[config.mk]
export PLATFORM = ihp-sg13g2
export DESIGN_NAME = fetch_stage_flat
export DESIGN_NICKNAME = d
export VERILOG_FILES = /design/src/rtl/cpu_pkg.sv /design/src/rtl/fetch_stage_if.sv /design/src/rtl/branch_target_adder.sv /design/src/rtl/fetch_stage.sv /design/src/flat_wrapper.sv
export SDC_FILE = /design/constraint.sdc
export NUM_CORES = 1
export LEC_CHECK = 0
export BUFFER_PORTS_ARGS = -buffer_cell sg13g2_buf_2
export CAP_MARGIN = 20
export CORE_UTILIZATION = 50
export CTS_CLUSTER_DIAMETER = 80
export CTS_CLUSTER_SIZE = 7
export DETAILED_ROUTE_END_ITERATION = 10
export PLACE_DENSITY = 0.82
export SETUP_SLACK_MARGIN = 0.5
export SKIP_CTS_REPAIR_TIMING = 1
export SLEW_MARGIN = 5
export SYNTH_ARGS = -nofsm -noshare
export SYNTH_HDL_FRONTEND = slang
export SYNTH_SLANG_ARGS = --single-unit
[constraint.sdc]
create_clock -name clk -period 2.6 [get_ports clk]
set_clock_uncertainty 0.05 [all_clocks]
set_input_delay 0.13 -clock clk [delete_from_list [all_inputs] [get_ports clk]]
set_output_delay 0.13 -clock clk [all_outputs]
set_load 0.005 [all_outputs]
[src/rtl/cpu_pkg.sv]
// rtl/cpu_pkg.sv - shared LEGv8 CPU constants, instruction field positions and fetch FSM states
package cpu_pkg;

   localparam int ADDR_W_DEFAULT = 64;

   localparam logic [31:0] NOP_INSTR = 32'h0000_0000;

   // Branch immediates: imm26 for B, imm19 for B.cond / CBZ / CBNZ
   localparam int IMM26_MSB = 25;
   localparam int IMM26_LSB = 0;
   localparam int IMM19_MSB = 23;
   localparam int IMM19_LSB = 5;

   typedef enum logic {
      FILL = 1'b0,
      RUN  = 1'b1
   } fetch_state_e;

endpackage

[src/rtl/fetch_stage_if.sv]
// rtl/fetch_stage_if.sv - instruction-memory port and IF/ID register outputs of the fetch stage
interface fetch_stage_if #(
   parameter int ADDR_W = cpu_pkg::ADDR_W_DEFAULT
);

   logic [ADDR_W-1:0] imem_addr;
   logic [31:0]       imem_rdata;
   logic [31:0]       if_id_instr;
   logic [ADDR_W-1:0] if_id_pc;
   logic              if_id_valid;

   modport master (
      output imem_addr,
      output if_id_instr,
      output if_id_pc,
      output if_id_valid,
      input  imem_rdata
   );

   modport slave (
      input  imem_addr,
      input  if_id_instr,
      input  if_id_pc,
      input  if_id_valid,
      output imem_rdata
   );

endinterface

[src/rtl/branch_target_adder.sv]
// rtl/branch_target_adder.sv - PC-relative branch target: pc + (sign-extended imm26/imm19 << 2)
module branch_target_adder #(
   parameter int ADDR_W = cpu_pkg::ADDR_W_DEFAULT
) (
   input  logic [ADDR_W-1:0] pc,
   input  logic [31:0]       instr,
   input  logic              uncond_br,
   output logic [ADDR_W-1:0] target
);
   import cpu_pkg::*;

   localparam int IMM26_W = IMM26_MSB - IMM26_LSB + 1;
   localparam int IMM19_W = IMM19_MSB - IMM19_LSB + 1;

   logic [ADDR_W-1:0] off26;
   logic [ADDR_W-1:0] off19;
   logic [ADDR_W-1:0] offset;
   logic              unused_opcode;

   assign off26 = {{(ADDR_W-IMM26_W-2){instr[IMM26_MSB]}}, instr[IMM26_MSB:IMM26_LSB], 2'b00};
   assign off19 = {{(ADDR_W-IMM19_W-2){instr[IMM19_MSB]}}, instr[IMM19_MSB:IMM19_LSB], 2'b00};

   assign offset = uncond_br ? off26 : off19;
   assign target = pc + offset;

   assign unused_opcode = ^instr[31:IMM26_MSB+1];

endmodule

[src/rtl/fetch_stage.sv]
// rtl/fetch_stage.sv - LEGv8 instruction fetch with PC, IF/ID register, delay-slot branches and stall hold
module fetch_stage #(
   parameter int                ADDR_W    = cpu_pkg::ADDR_W_DEFAULT,
   parameter logic [ADDR_W-1:0] RESET_PC  = {ADDR_W{1'b0}},
   parameter logic [31:0]       NOP_INSTR = cpu_pkg::NOP_INSTR
) (
   input  logic          clk,
   input  logic          reset,
   input  logic          stall,
   input  logic          br_taken,
   input  logic          uncond_br,
   fetch_stage_if.master bus,
   output logic [31:0]   fetch_count
);
   import cpu_pkg::*;

   fetch_state_e      state_q, state_d;
   logic [ADDR_W-1:0] pc_q, pc_d;
   logic [31:0]       ir_q, ir_d;
   logic [ADDR_W-1:0] if_pc_q, if_pc_d;
   logic              valid_q, valid_d;
   logic [31:0]       count_q, count_d;
   logic [ADDR_W-1:0] target;
   logic              capture;

   branch_target_adder #(
      .ADDR_W (ADDR_W)
   ) u_target (
      .pc        (if_pc_q),
      .instr     (ir_q),
      .uncond_br (uncond_br),
      .target    (target)
   );

   always_ff @(posedge clk) begin
      if (reset) begin
         state_q <= FILL;
         pc_q    <= RESET_PC;
         ir_q    <= NOP_INSTR;
         if_pc_q <= RESET_PC;
         valid_q <= 1'b0;
         count_q <= 32'd0;
      end else begin
         state_q <= state_d;
         pc_q    <= pc_d;
         ir_q    <= ir_d;
         if_pc_q <= if_pc_d;
         valid_q <= valid_d;
         count_q <= count_d;
      end
   end

   always_comb begin
      state_d = state_q;
      pc_d    = pc_q;
      ir_d    = ir_q;
      if_pc_d = if_pc_q;
      valid_d = valid_q;
      count_d = count_q;
      capture = 1'b0;

      case (state_q)
         FILL: begin
            capture = 1'b1;
            state_d = RUN;
            pc_d    = pc_q + ADDR_W'(4);
         end
         RUN: begin
            // A bubble in IF/ID never redirects, and the delay slot is always kept.
            if (!stall) begin
               capture = 1'b1;
               pc_d    = (br_taken && valid_q) ? target : pc_q + ADDR_W'(4);
            end
         end
         default: state_d = FILL;
      endcase

      if (capture) begin
         ir_d    = bus.imem_rdata;
         if_pc_d = pc_q;
         valid_d = 1'b1;
         count_d = (count_q == 32'hFFFF_FFFF) ? count_q : count_q + 32'd1;
      end
   end

   assign bus.imem_addr   = pc_q;
   assign bus.if_id_instr = valid_q ? ir_q : NOP_INSTR;
   assign bus.if_id_pc    = if_pc_q;
   assign bus.if_id_valid = valid_q;
   assign fetch_count     = count_q;

endmodule

[src/flat_wrapper.sv]
// flat-port wrapper written by rule: the top's interface ports become plain ports
module fetch_stage_flat import cpu_pkg::*;
#(
   parameter int                ADDR_W    = cpu_pkg::ADDR_W_DEFAULT,
   parameter logic [ADDR_W-1:0] RESET_PC  = {ADDR_W{1'b0}},
   parameter logic [31:0]       NOP_INSTR = cpu_pkg::NOP_INSTR
)
  (clk, reset, stall, br_taken, uncond_br, fetch_count, bus_imem_addr, bus_if_id_instr, bus_if_id_pc, bus_if_id_valid, bus_imem_rdata);
  fetch_stage_if #(.ADDR_W(ADDR_W)) bus_i ();
  input  logic clk;
  input  logic reset;
  input  logic stall;
  input  logic br_taken;
  input  logic uncond_br;
  output logic [31:0] fetch_count;
  output wire logic [$bits(bus_i.imem_addr)-1:0] bus_imem_addr;
  output wire logic [$bits(bus_i.if_id_instr)-1:0] bus_if_id_instr;
  output wire logic [$bits(bus_i.if_id_pc)-1:0] bus_if_id_pc;
  output wire logic [$bits(bus_i.if_id_valid)-1:0] bus_if_id_valid;
  input wire logic [$bits(bus_i.imem_rdata)-1:0] bus_imem_rdata;
  assign bus_imem_addr = bus_i.imem_addr;
  assign bus_if_id_instr = bus_i.if_id_instr;
  assign bus_if_id_pc = bus_i.if_id_pc;
  assign bus_if_id_valid = bus_i.if_id_valid;
  assign bus_i.imem_rdata = bus_imem_rdata;
  fetch_stage #(.ADDR_W(ADDR_W), .RESET_PC(RESET_PC), .NOP_INSTR(NOP_INSTR)) u_core (.clk(clk), .reset(reset), .stall(stall), .br_taken(br_taken), .uncond_br(uncond_br), .bus(bus_i), .fetch_count(fetch_count));
endmodule
==> results of run 1 <==
[cells in the mapped netlist, types with 2 or more instances]
cell type and n:
a21oi_1 196, nand4_1 35, or3_1 18, or4_1 11, buf_8 5, and3_1 24, nor2b_1 18, nor3_2 3
a22oi_1 37, buf_2 51, mux2_1 47, buf_1 205, o21ai_1 132, nand2b_1 23, a21oi_2 2, a21o_1 26
or2_1 22, and2_1 88, nand2_1 304, buf_4 17, xor2_1 40, nor4_1 25, nor2_1 154, nor4_2 4
nor3_1 51, nand3_1 67, nand3b_1 12, a221oi_1 29, xnor2_1 67, and4_1 8, inv_1 59, dfrbpq_1 194
[layout make-up]
type,instances,share of cell area
multi-input cells,1446,0.447
flip-flops and latches,194,0.294
repair buffers,575,0.159
clock buffers,49,0.0463
tie cells,194,0.0433
inverters,59,0.00999
clock inverters,2,0.000335
[cells by family (layout without fill, tap and decap cells)]
| family | Yosys count | count (layout) |
|---|---|---|
| AOI/OAI and AO/OA | 422 | 422 |
| xor gates and xnor gates | 107 | 107 |
| buffers and inverters | 338 | 685 |
| DFF | 194 | 194 |
| muxes | 47 | 47 |
| other | 1 | 194 |
| and+or+nand+nor | 870 | 870 |
[state kept, by name, indices dropped and copies added (netlist names)]
name,count
u_core.bus.if_id_valid,1
u_core.ir_q,32
u_core.state_q,1
u_core.bus.if_id_pc,64
u_core.fetch_count,32
u_core.bus.imem_addr,64
[critical path: stages (launching register included)]
cell and delay (ns):
dfrbpq_2 0.24, buf_8 0.11, mux2_2 0.15, xnor2_1 0.18, buf_1 0.11, nor2_2 0.09, a21oi_1 0.11, o21ai_1 0.10
buf_1 0.11, o21ai_1 0.06, o21ai_1 0.17, buf_2 0.14, buf_8 0.08, mux2_1 0.16, xnor2_1 0.10, a221oi_1 0.17
[through the flow]
step           hold WS (ns)   util  instances  total power [W]
6_report             0.0306  0.626       2519          0.00780
5_1_grt              0.0188  0.626       2519          0.00803
4_1_cts              -0.153  0.582       2345          0.00770
3_5_place_dp          0.236  0.553       2294          0.00489
3_3_place_gp          0.232  0.553       2294          0.00487
2_1_floorplan         0.190      -       2172          0.00469
[final timing paths]
check                                          end                         start  slack (ns)
max reg2reg  u_core.bus.imem_addr[40]$_SDFFE_PP0P_  u_core.ir_q[23]$_SDFFE_PP0P_        0.32
min reg2reg           u_core.ir_q[26]$_SDFFE_PP0P_  u_core.ir_q[26]$_SDFFE_PP0P_        0.25
min           u_core.bus.imem_addr[2]$_SDFFE_PP0P_                         stall        0.03
max          u_core.bus.imem_addr[40]$_SDFFE_PP0P_  u_core.ir_q[23]$_SDFFE_PP0P_        0.32
[layer usage]
metal   up-vias  wire length, um  track usage
Metal5        -              108            0
Metal4       22             6780      0.00999
Metal3     1020            31300        0.201
Metal2     7285            32900        0.290
Metal1     7633                -            -
[report_power, final]
group          total, W  switching, W  internal [W]
Sequential      0.00421     0.0000722       0.00414
Clock           0.00282      0.000991       0.00183
Combinational  0.000768      0.000456      0.000312
Total           0.00780       0.00152       0.00628
==> results, run 1 <==
- Across all setup checks in the final design, the least slack found is approximately 0.32 ns.
- Buffers inserted during clock tree synthesis total around 50.
- The power per cell area is approximately 240 nW/um^2.
- Of the synthesized area, sequential elements account for 0.361.
- At the worst endpoint, the required time is about 2.8 ns.
- Wires add up to between 70000 and 80000 um.
- The initialized floorplan defines 60 standard-cell rows.
- Clock latency on the worst-skew pair, taken at its later pin, is between 0.3 and 0.4 ns.
- The flow ran to the end, but the final reports show violations.
- Across the run, the number of max-cap violations was 0.
- The number of port buffers is around 230.
- The proportion of layout cells with a drive suffix above 1 is 0.183.
- The post-layout net count is 2556.
- The combined global-route utilization of all metal layers is 0.123.
- The final max-slew violation count is 0.
- The final reports fail on fanout limit.
- Measured against the total synthesized area, the mux share comes to 0.0324.
- For the pin with the worst max-slew slack, the measured transition is 0.406 ns.
- The fraction of synthesized cell area taken by the top area cell type is 0.361.
- Setup repair after global routing could not meet its margin everywhere.
- Measured in cells, the most critical reg-to-reg path has a length of 15.
- The number of global-route vias before repair came to approximately 14000.
- STA classifies the critical path startpoint as a flop.
- From left edge to right edge, the die measures ~260 um.
- The multi-input logic area is approximately 15000 um^2.
- The floorplan step defined a core boundary enclosing between 50000 and 60000 um^2.
- The violation count after the first detailed-route iteration is 1342.
- The die is roughly 260 um tall.
- The repair_antennas step left the layout with diodes totalling 0.
- Counting the fill cells in the layout gives approximately 2700.
- The maximum clock frequency is around 440 MHz.
- The number of hold violations in the final report is 0.
- Sorting the synthesized cells by area gives the leading types as dfrbpq_1 (36%), nand2_1 (8.4%), a21oi_1 (6.8%), buf_1 (5.7%), o21ai_1 (4.6%).
- The number of iterations in the first detailed-routing pass is 5.
- The I/O pin count is between 200 and 250.
- The first global-routing pass estimated 101000 um of wire.
- The fraction of the mapped netlist area in compound gates is 0.158.
- Global routing finished with a remaining overflow of 0.
- In the layout the commonest cells are nand2_1 (300), buf_1 (262), buf_2 (261).
- The xor and xnor area share after synthesis is 0.0590.
- The most frequent standard cell in the layout excluding fill and tap cells is nand2_1.
- The TritonCTS clock tree is done.
- Of the total synthesized cell area, the portion taken by AND, OR, NAND and NOR gates is 0.287.
- The overall die area is about 70000 um^2.
- Summing all non-filler instances in the final layout gives an area of approximately 33000 um^2.
- The hold-critical path depth is 4.
- Among all flip-flop cells after synthesis, the most frequent one is dfrbpq_1.
- CTS built an H-tree with a depth of 5.
- The number of distinct library cells after synthesis is 37.
- The largest fanout on the critical path is 8.
- The total negative setup slack is 0 ns.
- In this run, synthesis produced a sequential element count of slightly below 200.
- The post-placement worst setup slack is roughly 0.053 ns.
- The via count normalized by instance count is 6.34.
- After detailed routing, the average wire length per cell comes to between 20 and 30 um.
- The count of mapped cells out of synthesis is between 1500 and 2000.
- The biggest area consumer among synthesized cells is dfrbpq_1.
- By startpoint and endpoint, the worst setup path is classified as flop to flop.
- The worst setup path is captured at a flop.
- Clock tree synthesis selected as its root buffer the cell buf_8.
- Clock-pin slew was measured on the worst setup and hold paths at around 0.030 ns.
- Setup violations remaining at the end of the flow were counted as 0.
- The number of max-fanout violations in the final report came to 1.
- The mean instance size in the synthesized netlist is 13.3 um^2.
- Of the available clock period, the critical path in the final layout requires 0.877.
- The main combinational cell family by area after synthesis is simple AND/OR/NAND/NOR gates.
- During tapcell insertion the tool placed 0 well taps.
- After layout, the minimum clock period comes to around 2.3 ns.
- The post-synth design cell area is between 20000 and 30000 um^2.
- For this configuration, the core starts out at a cell density of 0.507.
- Summed over all nets, the half-perimeter wirelength after detailed placement is about 53000 um.
- In this run the static leakage power is 1400 nW.
- The worst vdd rail ir drop is 0.00622 V.
- For this run, the number of Yosys warnings is 1.
- The maximum number of pins on one net before global-route repair is 17.
- The sequential cells in the finished layout cover a total of 9560 um^2.
- The clock sink count is 194.
- The signal arrival time at the worst endpoint is between 2 and 2.5 ns.
- The path class of the tightest hold or removal check is input pin to flop.
- The detailed router placed approximately 16000 vias in this run.
- The area growth from synthesis to layout is 23.6%.
- In this run the tightest slew margin relative to its limit is 0.838.
- The final routed DRC violation total is 0.
- The number of antenna violations at the first check in global routing was 0.
- Routability-driven placement finished with a final weighted congestion of 0.578.
- The cell area reported after detailed placement is around 29000 um^2.
- Counting along the longest clock path gives a buffer depth of 3.
- The final antenna-violating net count is 0.
Note: power is estimated with default switching activity, not from simulation.
==> run 2, diff against run 1 <==
--- a/config.mk
+++ b/config.mk
@@ -11,10 +11,11 @@
 export CTS_CLUSTER_DIAMETER = 80
 export CTS_CLUSTER_SIZE = 7
 export DETAILED_ROUTE_END_ITERATION = 10
-export PLACE_DENSITY = 0.82
+export PLACE_DENSITY = 0.81
 export SETUP_SLACK_MARGIN = 0.5
 export SKIP_CTS_REPAIR_TIMING = 1
 export SLEW_MARGIN = 5
 export SYNTH_ARGS = -nofsm -noshare
 export SYNTH_HDL_FRONTEND = slang
+export SYNTH_HIERARCHICAL = 1
 export SYNTH_SLANG_ARGS = --single-unit
==> results, run 2 <==
- The final max-slew violation count is 0.
- The combined global-route utilization of all metal layers is 0.122.
- The biggest area consumer among synthesized cells is dfrbpq_1.
- Static timing analysis puts the maximum clock frequency at around 400 MHz.
- The path with the worst hold slack has its endpoint at u_core/bus.imem_addr[62]$_SDFFE_PP0P_.
- In this run the remaining antenna-violating nets after routing total 0.
- The instance count after placement with tap cells included is roughly 2400.
- The height of the chip is ~270 um.
- The number of iterations in the first detailed-routing pass is 5.
- The starting density of the core is 0.512.
- After the first detailed-routing iteration, the DRC count stood at between 1000 and 1500.
- Before CTS, the worst setup slack after placement is -0.0550 ns.
- Row generation in the floorplan step produced 60 rows.
- TritonCTS built the clock tree.
- Counting I/O delays and the setup requirement, the final critical path takes roughly 2.4 ns.
- The portion of netlist area occupied by mux cells is 0.0390.
- The run finished, with violations left.
- Synthesis inferred a little under 200 register bits.
- The highest layer touched by signal routing is Metal5.
- The number of global-route vias before repair is about 15000.
- The top cell types in the final layout, fill and taps aside, are nand2_1 (316), buf_1 (267), buf_2 (251).
- The post-layout net count is ~2600.
- The tightest min-delay check is of the input pin to flop type.
- CTS built an H-tree with a depth of 5.
- In this run the deepest clock path goes through 3 buffers.
- Setup violations remaining at the end of the flow were counted as 0.
- The share of synthesized area occupied by flip-flops and latches is 0.355.
- The max-capacitance violation count is 0.
- The total Metal3 wirelength after detailed routing is a little over 30000 um.
- For the worst setup path, the data arrival time is between 2 and 3 ns.
- Setup repair after global routing could not meet its margin everywhere.
- The transition time at the pin with the least slew margin is about 0.42 ns.
- The number of buffers created by CTS is slightly below 50.
- The overall die area is roughly 71000 um^2.
- Sorting the synthesized cells by how often they occur yields nand2_1 (318), dfrbpq_1 (194), a21oi_1 (189).
- After the flow finishes, the layout carries non-filler instances totaling between 2000 and 3000.
- The cell count after synthesis came out at a little under 2000.
- The total power draw is 0.00781 W.
- The clock network latency to the later pin of the worst-skew pair is approximately 0.38 ns.
- 230 I/O pins were placed.
- In this run the critical register-to-register path is captured at u_core/bus.imem_addr[54]$_SDFFE_PP0P_.
- Measured in cells, the most critical reg-to-reg path has a length of 17.
- The largest fanout on the critical path is 7.
- 0 antenna diodes ended up in the layout.
- The clock net in this run drives a total of 194 sinks.
- The number of max-fanout violations in the final report is 1.
- The hold path startpoint is br_taken.
- The power per cell area is about 240 nW/um^2.
- After synthesis, the netlist uses ~40 different library cells.
- After synthesis, the cell types taking the most area are dfrbpq_1 (35%), nand2_1 (8.6%), a21oi_1 (6.4%), xnor2_1 (4.4%), buf_1 (3.9%).
- The root cell of the clock tree is buf_8.
- Across all setup checks in the final design, the least slack found is about 0.15 ns.
- The mean instance size in the synthesized netlist is around 14 um^2.
- The part of the cycle the worst path needs is 0.942.
- Wire segments on Metal4 add up to approximately 6500 um in the final route.
- In the synthesized netlist the dominant register cell turns out to be dfrbpq_1.
- The worst-case IR drop observed on VDD is approximately 0.0083 V.
- The detailed router placed 16700 vias in this run.
- The most repeated cell in the gate-level netlist after synthesis is nand2_1.
- The type of the worst setup path is flop to flop.
- Dividing the detail-routed wire length by the instance count gives between 20 and 30 um.
- The die width is between 200 and 300 um.
- The number of hold violations in the final report was 0.
- The library cell used most frequently in the layout, excluding fill and tap cells, is nand2_1.
- STA classifies the critical path startpoint as a flop.
- The worst hold path passes through 5 cells.
- The area growth from synthesis to layout is 23.9%.
- For this run, the share of the core covered by cells in the final layout is 0.634.
- The fraction of the mapped netlist area in compound gates is 0.153.
- In this run the static leakage power is 1390 nW.
- The data required time at the worst endpoint is 2.80 ns.
- Summed over all layers, the routed wires come to between 70000 and 80000 um.
- Entering global routing, the biggest net connects 17 pins.
- Of the total synthesized cell area, the portion taken by AND, OR, NAND and NOR gates is 0.309.
- Adding up every negative setup slack in the final design gives 0 ns.
- The worst register-to-register path begins at u_core/ir_q[5]$_SDFFE_PP0P_.
- The fraction of synthesized cell area taken by the top area cell type is 0.355.
- The number of antenna violations at the first check in global routing is 0.
- Headroom to the max-slew limit came out at 0.834.
- The Metal2 wire length is 34100 um.
- The number of port buffers is 229.
- The via count normalized by instance count is approximately 6.5.
- The weighted congestion reported at the end of routability-driven placement is between 0.5 and 0.6.
- The placed wire-length estimate is about 54000 um.
- The number of warnings printed during yosys synthesis is 5.
- The final reports fail on fanout limit.
- After synthesis, the largest family of logic cells by area is simple AND/OR/NAND/NOR gates.
- The final routed DRC violation total is 0.
- The first global-routing pass estimated about 100000 um of wire.
- The worst register-to-register path has a setup slack of ~0.15 ns.
- The proportion of layout cells with a drive suffix above 1 is 0.162.
- The post-synth design cell area is 26800 um^2.
- The number of tap cells inserted is 0.
- Clock-pin slew was measured on the worst setup and hold paths at roughly 0.030 ns.
- Global routing finished with a remaining overflow of 0.
- In this run the standard cell core region covers roughly 52000 um^2.
- The worst setup path is captured at a flop.
- Of the total synthesized cell area, the portion taken by XOR and XNOR cells is 0.0639.
## run 2: cell types whose count changed after synthesis, moves of 11 or more
cell | before | now
nand2b_1 | 23 | 35
buf_1 | 205 | 143
o21ai_1 | 132 | 109
nor2_1 | 154 | 110
buf_2 | 51 | 27
mux2_2 | 0 | 16
or2_1 | 22 | 33
xnor2_1 | 67 | 82
nand2_1 | 304 | 318
nor3_1 | 51 | 84
## run 2: report_power, final
part	internal, W	total, W	switching, W
registers	0.00414	0.00421	0.0000726
logic	0.000335	0.000786	0.000450
clock network	0.00183	0.00281	0.000981
total	0.00630	0.00781	0.00150
## run 2: kinds of logic after synthesis
logic type | after synthesis
flops | 194
other cells | 1
buf+inv | 253
simple gates | 932
compound gates | 410
xor+xnor | 118
mux | 56
## run 2: stage by stage
step | cell area [um^2] | hold slack, ns
after global routing | 33200 | 0.198
after detailed placement | 30200 | 0.237
after global placement | 30200 | 0.233
after floorplan | 28300 | 0.190
after CTS | 31700 | -0.152
final | 33200 | 0.166
## run 2: layer usage
layer / vias to the layer above / global-route usage
Metal1: 7923 / -
Metal2: 7645 / 0.306
Metal3: 1088 / 0.190
Metal4: 20 / 0.00589
Metal5: - / 0
## run 2: cell type report
type,count,area [um^2]
Multi-Input combinational cell,1516,15300
Timing Repair Buffer,569,5120
Sequential cell,194,9550
Clock buffer,49,1500
Inverter,56,307
Tie cell,194,1410
Fill cell,2691,19200
Clock inverter,2,10.9
## run 2: how the worst max path moves through the flow
| stage | start | end | slack (ns) | cells past startpoint |
|---|---|---|---|---|
| floorplan | uncond_br | u_core/bus.imem_addr[54]$_SDFFE_PP0P_ | 0.28 | 19 |
| global placement | uncond_br | u_core/bus.imem_addr[54]$_SDFFE_PP0P_ | -0.003 | 18 |
| detailed placement | uncond_br | u_core/bus.imem_addr[55]$_SDFFE_PP0P_ | -0.05 | 18 |
| CTS | u_core/ir_q[19]$_SDFFE_PP0P_ | u_core/bus.imem_addr[54]$_SDFFE_PP0P_ | 0.07 | 16 |
| global route | u_core/ir_q[5]$_SDFFE_PP0P_ | u_core/bus.imem_addr[58]$_SDFFE_PP0P_ | 0.02 | 17 |
| finish | u_core/ir_q[5]$_SDFFE_PP0P_ | u_core/bus.imem_addr[54]$_SDFFE_PP0P_ | 0.15 | 17 |
## run 2: worst max-delay path, cell delays in order (launching register included)
cell and delay (ns):
dfrbpq_2 0.22, mux2_2 0.15, nand3_1 0.11, a21oi_2 0.10, a21o_2 0.13, a221oi_1 0.11
or4_1 0.26, a221oi_1 0.16, buf_2 0.13, a221oi_1 0.05, nor3_1 0.13, buf_4 0.16
mux2_1 0.18, xnor2_1 0.10, and2_1 0.08, a22oi_1 0.07, or2_1 0.10, nand3_1 0.06
==> run 3, diff against run 2 <==
--- a/config.mk
+++ b/config.mk
@@ -5,13 +5,15 @@
 export SDC_FILE = /design/constraint.sdc
 export NUM_CORES = 1
 export LEC_CHECK = 0
+export ABC_AREA = 1
 export BUFFER_PORTS_ARGS = -buffer_cell sg13g2_buf_2
 export CAP_MARGIN = 20
 export CORE_UTILIZATION = 50
 export CTS_CLUSTER_DIAMETER = 80
 export CTS_CLUSTER_SIZE = 7
 export DETAILED_ROUTE_END_ITERATION = 10
-export PLACE_DENSITY = 0.81
+export MAX_ROUTING_LAYER = Metal4
+export PLACE_DENSITY = 0.82
 export SETUP_SLACK_MARGIN = 0.5
 export SKIP_CTS_REPAIR_TIMING = 1
 export SLEW_MARGIN = 5
==> results, run 3 <==
- The flow ran to the end, but the final reports show violations.
- The checks that failed: fanout limit, setup timing.
- Using the TritonRoute via totals, the vias-per-cell ratio works out to 5.84.
- Each instance of the synthesized netlist takes up on average 12.6 um^2.
- After filler insertion, the fill cell instance count of the layout stands at 2197.
- The part of the cycle the worst path needs is 1.10.
- After synthesis, the most frequently instantiated cells are inv_1 (317), a21oi_1 (283), nand2_1 (216).
- Derived from the worst setup path, the maximum achievable clock frequency is 351 MHz.
- The worst setup path is launched from a flop.
- STA puts the critical path data arrival time at between 3 and 4 ns.
- For the finished layout, the period the worst path requires is between 2 and 3 ns.
- The count of mapped cells out of synthesis is ~1900.
- The final routed DRC violation total is 0.
- Setup violations remaining at the end of the flow were counted as 34.
- The endpoint class of the critical path is a flop.
- The number of tap cells inserted is 0.
- The Metal2 wire length is between 30000 and 40000 um.
- The number of port buffers is between 200 and 250.
- Leaving out fill and tap cells, the most frequent cells in the layout are buf_1 (379), inv_1 (312), buf_2 (260).
- The type of the worst setup path is flop to flop.
- For this design the top-level I/O count stands at 230.
- The startpoint identified for the worst hold timing path is reset.
- The share of synthesized area occupied by flip-flops and latches is 0.391.
- The final antenna-violating net count is 0.
- The register bit total from synthesis is slightly below 200.
- Tracing the worst setup path back leads to its startpoint at u_core/bus.imem_addr[3]$_SDFFE_PP0P_.
- The placed wire-length estimate is approximately 48000 um.
- In the final layout, the share of cells above drive strength 1 is 0.237.
- The weighted congestion reported at the end of routability-driven placement is roughly 0.7.
- IR analysis of the VDD net gives a maximum drop of between 0.006 and 0.007 V.
- After synthesis, the cell types taking the most area are dfrbpq_1 (39%), a21oi_1 (11%), o21ai_1 (7.6%), inv_1 (7.1%), nand2_1 (6.4%).
- The clock reaches the later pin of the worst-skew pair after between 0.3 and 0.4 ns.
- The die width is between 200 and 300 um.
- Wires add up to ~67000 um.
- The most frequent standard cell in the layout excluding fill and tap cells is buf_1.
- The maximum number of pins on one net before global-route repair is 17.
- In this run the tightest slew margin relative to its limit is 0.846.
- The overall die area is about 65000 um^2.
- The post-placement worst setup slack is -0.363 ns.
- The number of global-route vias before repair came to 14200.
- Along the worst path, the maximum fanout reaches 4.
- Once placement finished, the instance area stood at between 20000 and 30000 um^2.
- The finished layout cell area is between 30000 and 40000 um^2.
- After detailed routing, the average wire length per cell comes to 24.3 um.
- The layer flagged by global routing as most heavily used is Metal2.
- In this run the clock root is driven by a buf_8.
- The max-capacitance violation count is 0.
- The final max-slew violation count is 0.
- Synthesis instantiated 33 different standard cells from the library.
- The class of the tightest hold or removal check is input pin to flop.
- TritonCTS built the clock tree.
- The area growth from synthesis to layout is 38.0%.
- Once routing completed, OpenROAD measured the worst setup slack at -0.249 ns.
- Setup repair after global routing could not meet its margin everywhere.
- The most used flip-flop cell after synthesis is dfrbpq_1.
- The floorplan step defined a core boundary enclosing between 40000 and 50000 um^2.
- Among all cell types in the netlist, the one instantiated most often is inv_1.
- The fraction of synthesized cell area taken by the top area cell type is 0.391.
- In the global route stage, overall resource usage came out at 0.163.
- The routing usage on Metal2 is 0.304.
- The post-synth design cell area is ~24000 um^2.
- The total Metal3 wirelength after detailed routing is between 20000 and 30000 um.
- The deepest clock path buffer count is 3.
- The starting density of the core is 0.513.
- Counting every sink on the clock net gives just under 200.
- For the pin with the worst max-slew slack, the measured transition is ~0.39 ns.
- The number of max-fanout violations in the final report is 1.
- The first TritonRoute pass finished after 4 iterations.
- The largest total area in the synthesized netlist belongs to dfrbpq_1.
- In this run the number of H-tree levels came out at 5.
- The clock-pin slew on the worst setup and hold paths is ~0.030 ns.
- The total grt overflow is 0.
- The height of the chip is ~260 um.
- The final antenna diode count is 0.
- Summed over all cells, the static leakage comes to between 1000 and 1500 nW.
- The first global-routing pass estimated around 93000 um of wire.
- The power per cell area is between 200 and 300 nW/um^2.
- The routed design uses ~5500 um of Metal4 wire.
- The global routing Metal3 resource utilization is 0.177.
- For the worst setup path, the data required time is roughly 2.8 ns.
- Row generation in the floorplan step produced between 50 and 60 rows.
- The number of antenna violations at the first check in global routing is 0.
- The number of hold violations in the final report came to 0.
- The fraction of Metal4 tracks used by global routing is 0.00497.
- The net count of the finished layout is roughly 2800.
- Clock tree synthesis inserted a total of 49 buffers.
- The first routing iteration left 1292 violations.
- The total negative setup slack is -4.45 ns.
- The number of vias after detailed routing is about 16000.
- The Yosys step of the flow raised 5 warnings.
- The worst register-to-register path begins at u_core/bus.imem_addr[3]$_SDFFE_PP0P_.
-- run 3: layer usage --
metal   part of all wire  vias up
Metal1                 -     7849
Metal2              0.52     7366
Metal3              0.40      966
Metal4             0.082        0
Metal5                 0        -
-- run 3: metrics by stage --
stage	util	total power (W)	hold slack, ns	std cells
floorplan	-	0.00501	0.179	2120
finish	0.709	0.00844	0.0932	2773
global placement	0.624	0.00542	0.246	2568
detailed placement	0.624	0.00546	0.249	2568
CTS	0.656	0.00827	-0.161	2620
global route	0.709	0.00872	0.0767	2773
-- run 3: worst max-delay path, cell delays in order (launching register included) --
cell and delay [ns]:
dfrbpq_2 0.19, nand2_2 0.07, nor3_2 0.09, nand4_1 0.13, buf_2 0.12, nor3_2 0.13
nand4_1 0.22, nor3_2 0.12, nand4_1 0.12, buf_4 0.12, nor3_2 0.12, nand4_1 0.14
buf_2 0.12, nor3_2 0.11, buf_8 0.12, nand4_1 0.11, buf_4 0.13, nor3_2 0.17
buf_1 0.13, nand2_2 0.06, nand2_2 0.05, nand2_2 0.06, a21oi_2 0.06
-- run 3: worst paths after layout --
| kind | slack [ns] | cells past startpoint | end |
|---|---|---|---|
| hold reg to reg | 0.26 | 2 | u_core/fetch_count[21]$_SDFFE_PP0P_ |
| setup reg to reg | -0.25 | 22 | u_core/bus.imem_addr[57]$_SDFFE_PP0P_ |
| setup / recovery | -0.25 | 22 | u_core/bus.imem_addr[57]$_SDFFE_PP0P_ |
| hold / removal | 0.09 | 3 | u_core/fetch_count[23]$_SDFFE_PP0P_ |
-- run 3: cells by family after synthesis --
kind of cell / share of synthesized area
and+or+nand+nor: 0.246
muxes: 0.000746
other: 0.000298
buffers and inverters: 0.104
AOI/OAI and AO/OA: 0.199
xor gates and xnor gates: 0.0591
DFF: 0.391
-- run 3: report_power, final --
group	switching, W	internal (W)
registers	0.000115	0.00424
clock network	0.00101	0.00184
logic	0.000739	0.000496
total	0.00186	0.00657
-- run 3: final cells by class --
class | count | area, um^2 | area share
Multi-Input combinational cell | 1320 | 13100 | 0.391
Sequential cell | 194 | 9530 | 0.284
Timing Repair Buffer | 693 | 6180 | 0.184
Inverter | 320 | 1790 | 0.0534
Clock buffer | 50 | 1510 | 0.0450
Tie cell | 194 | 1410 | 0.0420
Clock inverter | 2 | 10.9 | 0.000324
